--- config.mk ---
export PLATFORM = ihp-sg13g2
export DESIGN_NAME = dmem_arbiter
export DESIGN_NICKNAME = d
export VERILOG_FILES = /design/src/rtl/dmem_arbiter_pkg.sv /design/src/rtl/dmem_arbiter.sv
export SDC_FILE = /design/constraint.sdc
export NUM_CORES = 1
export LEC_CHECK = 0
export ABC_AREA = 1
export BUFFER_PORTS_ARGS = -buffer_cell sg13g2_buf_2
export CAP_MARGIN = 15
export CORE_MARGIN = 35
export CORE_UTILIZATION = 33
export CTS_BUF_LIST = sg13g2_buf_16
export DETAILED_ROUTE_END_ITERATION = 10
export HOLD_SLACK_MARGIN = 0.03
export PLACE_DENSITY = 0.83
export SLEW_MARGIN = 20
export SYNTH_ARGS = -nofsm -noshare
export SYNTH_HDL_FRONTEND = slang
export SYNTH_SLANG_ARGS = --single-unit
--- constraint.sdc ---
create_clock -name clk_i -period 1.2 [get_ports clk_i]
set_clock_uncertainty 0.2 [all_clocks]
set_input_delay 0.06 -clock clk_i [delete_from_list [all_inputs] [get_ports clk_i]]
set_output_delay 0.06 -clock clk_i [all_outputs]
set_load 0.03 [all_outputs]
--- src/rtl/dmem_arbiter_pkg.sv ---
// Shared definitions for the data-memory arbiter: requester ids, FSM states
// and the default memory geometry.
package dmem_arbiter_pkg;

   localparam int unsigned DMEM_ADDR_W = 14;
   localparam int unsigned DMEM_DATA_W = 32;

   localparam logic REQ_CPU = 1'b0;
   localparam logic REQ_LD  = 1'b1;

   typedef enum logic {
      ARB  = 1'b0,
      LOCK = 1'b1
   } arb_state_e;

endpackage

--- src/rtl/dmem_arbiter.sv ---
// Two-port arbiter in front of the single-port data memory: CPU has priority,
// the loader is protected from starvation and can lock the memory for uploads.
module dmem_arbiter
   import dmem_arbiter_pkg::*;
#(
   parameter int unsigned ADDR_W     = DMEM_ADDR_W,
   parameter int unsigned DATA_W     = DMEM_DATA_W,
   parameter int unsigned STARVE_LIM = 4
) (
   input  logic              clk_i,
   input  logic              rst_ni,
   input  logic              cpu_req_i,
   input  logic              cpu_we_i,
   input  logic [ADDR_W-1:0] cpu_addr_i,
   input  logic [DATA_W-1:0] cpu_wdata_i,
   output logic              cpu_gnt_o,
   output logic              cpu_stall_o,
   output logic              cpu_rvalid_o,
   output logic [DATA_W-1:0] cpu_rdata_o,
   input  logic              ld_req_i,
   input  logic              ld_we_i,
   input  logic [ADDR_W-1:0] ld_addr_i,
   input  logic [DATA_W-1:0] ld_wdata_i,
   input  logic              ld_lock_i,
   output logic              ld_gnt_o,
   output logic              ld_rvalid_o,
   output logic [DATA_W-1:0] ld_rdata_o,
   output logic              mem_en_o,
   output logic              mem_we_o,
   output logic [ADDR_W-1:0] mem_addr_o,
   output logic [DATA_W-1:0] mem_wdata_o,
   input  logic [DATA_W-1:0] mem_rdata_i,
   output logic              locked_o
);

   localparam logic [3:0] LimC = 4'(STARVE_LIM);

   arb_state_e state_q, state_d;
   logic [3:0] wait_cnt_q, wait_cnt_d;
   logic       rd_pend_q, rd_pend_d;
   logic       rd_owner_q, rd_owner_d;
   logic       cpu_gnt, ld_gnt;
   logic       starved;

   assign starved = (wait_cnt_q == LimC);

   // Grants are held low while reset is asserted, even with requests present.
   always_comb begin
      cpu_gnt = 1'b0;
      ld_gnt  = 1'b0;
      if (rst_ni) begin
         if (state_q == LOCK) begin
            ld_gnt = ld_req_i;
         end else if (cpu_req_i && ld_req_i) begin
            ld_gnt  = starved;
            cpu_gnt = ~starved;
         end else begin
            cpu_gnt = cpu_req_i;
            ld_gnt  = ld_req_i;
         end
      end
   end

   always_comb begin
      mem_en_o    = cpu_gnt | ld_gnt;
      mem_we_o    = 1'b0;
      mem_addr_o  = '0;
      mem_wdata_o = '0;
      if (ld_gnt) begin
         mem_we_o    = ld_we_i;
         mem_addr_o  = ld_addr_i;
         mem_wdata_o = ld_wdata_i;
      end else if (cpu_gnt) begin
         mem_we_o    = cpu_we_i;
         mem_addr_o  = cpu_addr_i;
         mem_wdata_o = cpu_wdata_i;
      end
   end

   always_comb begin
      wait_cnt_d = wait_cnt_q;
      if (state_q == LOCK || ld_gnt || !ld_req_i) begin
         wait_cnt_d = '0;
      end else if (!starved) begin
         wait_cnt_d = wait_cnt_q + 4'd1;
      end

      state_d = state_q;
      unique case (state_q)
         ARB:  if (ld_gnt && ld_lock_i) state_d = LOCK;
         LOCK: if (!ld_lock_i) state_d = ARB;
         default: state_d = ARB;
      endcase

      rd_pend_d  = mem_en_o & ~mem_we_o;
      rd_owner_d = rd_pend_d ? (ld_gnt ? REQ_LD : REQ_CPU) : rd_owner_q;
   end

   always_ff @(posedge clk_i or negedge rst_ni) begin
      if (!rst_ni) begin
         state_q    <= ARB;
         wait_cnt_q <= '0;
         rd_pend_q  <= 1'b0;
         rd_owner_q <= REQ_CPU;
      end else begin
         state_q    <= state_d;
         wait_cnt_q <= wait_cnt_d;
         rd_pend_q  <= rd_pend_d;
         rd_owner_q <= rd_owner_d;
      end
   end

   assign cpu_gnt_o    = cpu_gnt;
   assign ld_gnt_o     = ld_gnt;
   assign cpu_stall_o  = cpu_req_i & ~cpu_gnt;
   assign locked_o     = (state_q == LOCK);
   assign cpu_rvalid_o = rd_pend_q & (rd_owner_q == REQ_CPU);
   assign ld_rvalid_o  = rd_pend_q & (rd_owner_q == REQ_LD);
   assign cpu_rdata_o  = cpu_rvalid_o ? mem_rdata_i : '0;
   assign ld_rdata_o   = ld_rvalid_o ? mem_rdata_i : '0;

endmodule

==> metrics.cfg, run 1 <==
[placement]
dp_slack_ns=-0.03394
io_buffers=248
gp_routability_congestion=0.6759
dpl.hpwl_mm=16.68
place_inst=568

[global_routing]
grt_pass1_wl_mm=23.74
antenna_found_initial=0
grtUsageTotal_pct=9.335
grt_max_degree=9
grt.overflow.total=0
grt_pass1_vias=2653

[hold_path]
min_delay_worst_endpoint=rd_owner_q
hp-start=cpu_we_i
hold_depth=4
hold_path.class=primary input to flop

[critical_path]
max_stage_delay_ns=0.18
start_kind=flop
path_max_fanout=8
cp_data_required_time_ns=0.94
ff2ff_setup_slack_ns=0.04
rr_startpoint=locked_o
cp_cell_sequence=inv_2 -> nor2_2 -> nand2_2 -> a21oi_2 -> inv_4 -> buf_16 -> buf_16 -> o21ai_1 -> buf_4
reg2reg_depth=6
crit_top_cell=buf_16
cp.arrival_ns=1.10
worstSetupPathType=flop to output port
slowest_stage=dfrbpq_1
r2r-end=wait_cnt_q[1]
endpoint_kind=output port

[synthesis]
netlist_top_cells_area=nor2_1 19%, inv_1 19%, o21ai_1 16%, nand2_1 15%, dfrbpq_1 13%
yosysWarnings=1
yosysTopAreaCellShare_pct=19.48
synth.avg_cell_area_um2=8.513
synth_fp_nets=433
ys_top_cells_by_count=89 x inv_1, 69 x nor2_1, 54 x nand2_1, 46 x o21ai_1, 7 x dfrbpq_1
syn_area_mm2=0.002571
yosysMostFrequentCell=inv_1
seq_area_frac_synth_pct=13.34
synthFlopType=dfrbpq_1
yosys.area.top_type=nor2_1
syn_inst=302
synth_cell_types=20
ys_ff_latch=7

[clock_network]
cts-root-buf=buf_16
tritoncts=built
cts_buffers=3
numClockSinks=7
ctsLongestPathBuffers=2
clk_pin_slew_worst_paths_ns=0.02
clkLatencyLatePin_ns=0.12
htree_levels=1

[pwr]
report.power.total_uw=1712
peakVddDrop_uv=2044
power_density_mw_per_mm2=294.3
power_leakage_uw=0.1598

[final_layout]
insertedDiodeCount=0
final_layout_size_suffix_gt1_share_pct=55.78
final_cell_count_no_fill=588
ff_latch_area_um2=348.4
final_core_util_pct=79.61
final_nets=720
fillCellCount=322
area_growth_pct=126.2
multiInputGateArea_mm2=0.001635

[drt]
first_iter_violations=210
detail_route.drc_violations=0
viasPerCell=4.769
vias=2804
wirelength_mm=19.11
dr.pass1.iters=6
wl_per_cell_um=32.49
antenna_left=0

[sta]
hold_viol_final=0
finalMaxSlewViolations=0
drv_fanout=0
finalCritPeriodShare_pct=113.4
relSlewSlack_pct=92.66
period_needed_ns=1.361
finalSetupViolations=47
fin_ws_ns=-0.1609
whs_ns=0.05565
rsz0062_at_grt=yes
worst-slew-pin-transition_ns=0.1841
fmax_ghz=0.7348

[outcome]
outcome=finished with violations
violations=negative setup slack

[floorplanning]
num_rows=22
core-area_mm2=0.007305
die_h_um=158.3
initial_core_util_pct=35.20
io_pins=249
fp.dieW_um=158.3
n_tap_cell=0
die_area_mm2=0.02505

[job]
cap_viol_max_count=0

==> through the flow <==
stage	setup TNS [ns]	instance area, um2
finish	-5.388	5815
global route	-8.954	5815
CTS	-4.033	5472
detailed placement	-0.1859	5059
global placement	0	5059
floorplan	-3.197	2682
==> worst max-delay path by stage <==
stage,start,to,slack [ns],depth (start not counted)
after detailed placement,wait_cnt_q[2],mem_addr_o[13],-0.03,9
after floorplan,wait_cnt_q[2],mem_wdata_o[15],-0.08,8
final,wait_cnt_q[2],mem_addr_o[4],-0.16,9
after global placement,wait_cnt_q[2],mem_addr_o[1],0.02,9
after global routing,wait_cnt_q[2],mem_addr_o[4],-0.24,9
after CTS,wait_cnt_q[2],mem_wdata_o[28],-0.12,9
==> repair_timing <==
action                     in CTS  in global routing
setup endpoints to repair      48                 88
pin swaps                      10                 10
resized for setup              30                 29
setup buffers                   5                  7
hold endpoints to repair        8                  0
hold buffers                    4                  0
==> layer usage <==
metal	vias to the layer above	track usage (%)	routed length (um)
Metal1	1445	-	-
Metal2	1272	17.39	7712
Metal3	87	19.58	11020
Metal4	0	0	369
Metal5	-	0	0
==> critical path: cells and delay by family (launching register included) <==
kind / cells / cell delay (ns)
AND/OR/NAND/NOR: 2 / 0.15
buffers and inverters: 5 / 0.42
flip-flops: 1 / 0.18
AO/OA/AOI/OAI: 2 / 0.24
==> state kept, by name, indices dropped and copies added (netlist names) <==
name and cells:
locked_o 1, wait_cnt_q 4, rd_owner_q 1, rd_pend_q 1
==> cell type report <==
type	instances	share of cell area (%)
Clock buffer	3	2.340
Clock inverter	1	0.09360
Timing Repair Buffer	298	54.60
Inverter	92	8.861
Sequential cell	7	5.991
Multi-Input combinational cell	187	28.11
==> logic make-up (layout without fill, tap and decap cells) <==
family          after synthesis  after routing  share of synthesized area [%]
xor+xnor                      1              1                         0.5646
flops                         7              7                          13.34
buf+inv                     108            394                          28.16
compound gates               49             49                          17.71
simple gates                137            137                          40.23
==> where the power goes <==
group,internal (uW),switching [uW],total [uW]
clock network,365,88.5,454
logic,394,519,913
registers,337,7.99,345
total,1100,616,1710
==> layout by cell type, fill, tap and decap left out <==
master           n
nor2_1          44
inv_2            5
buf_16          11
nor2_2          27
o21ai_1         46
nor3_1           3
nand2_2         11
buf_4            8
buf_2          248
buf_8           10
a21oi_1          1
dfrbpq_1         4
nand4_1          1
inv_4            1
dlygate4sd3_1    4
nand3_1          5
inv_1           87
nor2b_2          1
a21oi_2          2
buf_1           20
xnor2_1          1
nor3_2           1
dfrbpq_2         3
nand2_1         44
(Power assumes the default switching activity.)
==> run 2: changes to the inputs <==
--- a/config.mk
+++ b/config.mk
@@ -9,11 +9,12 @@
 export BUFFER_PORTS_ARGS = -buffer_cell sg13g2_buf_2
 export CAP_MARGIN = 15
 export CORE_MARGIN = 35
-export CORE_UTILIZATION = 33
+export CORE_UTILIZATION = 35
 export CTS_BUF_LIST = sg13g2_buf_16
 export DETAILED_ROUTE_END_ITERATION = 10
 export HOLD_SLACK_MARGIN = 0.03
-export PLACE_DENSITY = 0.83
+export PLACE_DENSITY = 0.87
+export SETUP_SLACK_MARGIN = 0.05
 export SLEW_MARGIN = 20
 export SYNTH_ARGS = -nofsm -noshare
 export SYNTH_HDL_FRONTEND = slang
==> constraint.sdc (replaced) <==
create_clock -name clk_i -period 1.7 [get_ports clk_i]
set_clock_uncertainty 0.2 [all_clocks]
set_input_delay 0.085 -clock clk_i [delete_from_list [all_inputs] [get_ports clk_i]]
set_output_delay 0.085 -clock clk_i [all_outputs]
set_load 0.03 [all_outputs]
==> run 2 against run 1 <==
The run now ends clean. Clock power shrank 30%. Sequential power shrank 30%. Design area shrank 14%. Hold slack gained 0.035 ns. First-iteration DRC count shrank 48%. Worst setup slack gained 0.33 ns. Via count shrank 8.0%. Wire length shrank 6.7%. Utilization shrank 5.9 points. Power shrank 36%. Sequential share of layout area grew 0.86 points. Global-route usage is essentially flat.
==> metrics.cfg, run 2 (synthesis gave the netlist of run 1 again) <==
[sta]
finalCritPeriodShare_pct=90.28
worst-slew-pin-transition_ns=0.2082  ; +0.02411 ns
finalMaxSlewViolations=0  ; unchanged
relSlewSlack_pct=91.69  ; -0.96 points
finalSetupViolations=0  ; -100%
drv_fanout=0  ; unchanged
rsz0062_at_grt=no
fin_tns_setup_ns=0  ; +5.388 ns
fmax_ghz=0.6516
hold_viol_final=0  ; unchanged
period_needed_ns=1.535

[placement]
gp_routability_congestion=0.6807  ; +0.71%
place_inst=559  ; -1.6%
io_buffers=248  ; unchanged
placedInstanceArea_mm2=0.004788  ; -5.3%
dpl.hpwl_mm=16.67  ; about the same

[drt]
wl_metal3_mm=11.19  ; +1.5%
wl_metal4_um=138  ; -63%
wl_per_cell_um=31.34  ; -3.5%
first_iter_violations=109  ; -48%
dr.pass1.iters=4  ; -2
drt-metal2-wl_mm=6.510  ; -16%
detail_route.drc_violations=0  ; unchanged
antenna_left=0  ; unchanged
viasPerCell=4.534  ; -4.9%
vias=2580  ; -8.0%
wirelength_mm=17.83  ; -6.7%

[clock_network]
clkLatencyLatePin_ns=0.12  ; about the same
cts_buffers=3  ; unchanged
numClockSinks=7  ; unchanged
htree_levels=1  ; unchanged
ctsLongestPathBuffers=2  ; unchanged
clk_pin_slew_worst_paths_ns=0.02  ; about the same
tritoncts=built
cts-root-buf=buf_16

[critical_path]
crit_path_start=wait_cnt_q[2]
reg2reg_depth=6  ; unchanged
cp.arrival_ns=1.25  ; +0.15 ns
worstSetupPathType=flop to output port
r2r-end=wait_cnt_q[2]
rr_startpoint=locked_o
endpoint=mem_addr_o[2]
ff2ff_setup_slack_ns=0.36  ; +0.32 ns
start_kind=flop
cp_data_required_time_ns=1.41  ; +0.47 ns
path_max_fanout=8  ; unchanged
endpoint_kind=output port

[final_layout]
regMostFlops=wait_cnt_q
fillCellCount=356  ; +11%
largest_reg_flops=4  ; unchanged
final_cell_mix=251 x buf_2, 90 x inv_1, 69 x nor2_1, 54 x nand2_1, 46 x o21ai_1
final_nets=701  ; -2.6%
final_cell_count_no_fill=569  ; -3.2%
multiInputGateArea_mm2=0.001504  ; -8.0%
insertedDiodeCount=0  ; unchanged
ff_latch_area_um2=342.9  ; -1.6%
mostFrequentLayoutCell=buf_2
final_area_mm2=0.005002  ; -14%
final_layout_size_suffix_gt1_share_pct=46.22  ; -9.6 points
area_growth_pct=94.57

[global_routing]
grt.overflow.total=0  ; unchanged
grtUsageTotal_pct=9.304  ; -0.031 points
grt_max_degree=9  ; unchanged
grt_pass1_vias=2532  ; -4.6%
grt_pass1_wl_mm=23.10  ; -2.7%
antenna_found_initial=0  ; unchanged

[pwr]
report.power.total_uw=1094  ; -36%
intPower_uw=695.4  ; -37%
power_density_mw_per_mm2=218.7  ; -26%
peakVddDrop_uv=4953  ; +140%
p_sw_uw=398.2  ; -35%
power_leakage_uw=0.1531  ; -4.2%
share_comb_of_total_power_pct=48.8  ; -4.5 points
seq_power_share_pct=22.0  ; +1.9 points
p_sw_share_pct=36.41  ; +0.44 points
p_clk_share_pct=29.2  ; +2.7 points

[floorplanning]
die_h_um=155.7  ; -1.6%
initial_core_util_pct=37.91  ; +2.7 points
die_area_mm2=0.02424  ; -3.2%
io_pins=249  ; unchanged
fp.dieW_um=155.7  ; -1.6%
n_tap_cell=0  ; unchanged
num_rows=21  ; -4.5%
core-area_mm2=0.006782  ; -7.2%

[hold_path]
hold_path.class=flop to flop

[outcome]
outcome=complete, no violations

[job]
cap_viol_max_count=0  ; unchanged

==> run 2: cell types whose count changed in the layout (fill, tap and decap cells not counted), moves of 2 or more <==
cell and change:
buf_16 -8, inv_2 -2, buf_1 +5, dfrbpq_2 -3, nor2_1 +25, buf_8 -10
nand2_2 -10, nor2_2 -25, nand2_1 +10, dfrbpq_1 +3, inv_1 +3, buf_2 +3
buf_4 -8
==> run 2: final cells by class <==
| class | count | share of cell area, % |
|---|---|---|
| clock inverter | 1 | 0.1088 |
| sequential | 7 | 6.855 |
| timing repair buffer | 279 | 50.13 |
| clock buffer | 3 | 2.720 |
| multi-input combinational | 187 | 30.07 |
| inverter | 92 | 10.12 |
==> run 2: metrics by stage <==
| step | worst slack [ns] | utilization, % | hold WS [ns] |
|---|---|---|---|
| 3_5_place_dp | 0.1872 | 70.60 | 0.03600 |
| 3_3_place_gp | 0.2222 | 70.60 | 0.03580 |
| 6_report | 0.1652 | 73.76 | 0.09039 |
| 4_1_cts | 0.1262 | 73.41 | 0.09020 |
| 5_1_grt | 0.05285 | 73.76 | 0.1176 |
| 2_1_floorplan | 0.3510 | - | -0.03560 |
==> run 2: power by group through the flow <==
stage | Sequential (uW) | Combinational [uW] | Clock, uW
floorplan | 242 | 273 | 0
global placement | 242 | 516 | 0
detailed placement | 242 | 524 | 0
CTS | 241 | 530 | 322
global route | 242 | 568 | 329
finish | 241 | 534 | 319
==> run 2: timing repair <==
item / CTS / global route
hold buffers: 3 / 0
setup buffers: 0 / 3
gates resized for setup: 0 / 1
endpoints found under the setup margin: 0 / 9
endpoints found under the hold margin: 6 / 0
==> run 2: how the worst min path moves through the flow <==
stage / from / endpoint / slack (ns) / cells past startpoint
floorplan: ld_lock_i / locked_o / -0.04 / 2
global placement: ld_lock_i / locked_o / 0.04 / 3
detailed placement: ld_lock_i / locked_o / 0.04 / 3
CTS: ld_req_i / rd_owner_q / 0.09 / 5
global route: cpu_we_i / rd_owner_q / 0.12 / 4
finish: wait_cnt_q[0] / wait_cnt_q[0] / 0.09 / 1
==> run 2: layer usage <==
metal	part of all wire (%)	global-route usage (%)	vias up
Metal5	0	0	-
Metal4	0.77	0	0
Metal3	63	20.89	37
Metal2	37	15.62	1137
Metal1	-	-	1406
==> run 2: worst max-delay path: stages, from the launching register on <==
cell and delay (ns):
dfrbpq_1 0.19, inv_2 0.04, nor2_2 0.07, nand2_2 0.08, a21oi_2 0.10, inv_2 0.09, buf_2 0.13, buf_1 0.15
o21ai_1 0.12, buf_2 0.15
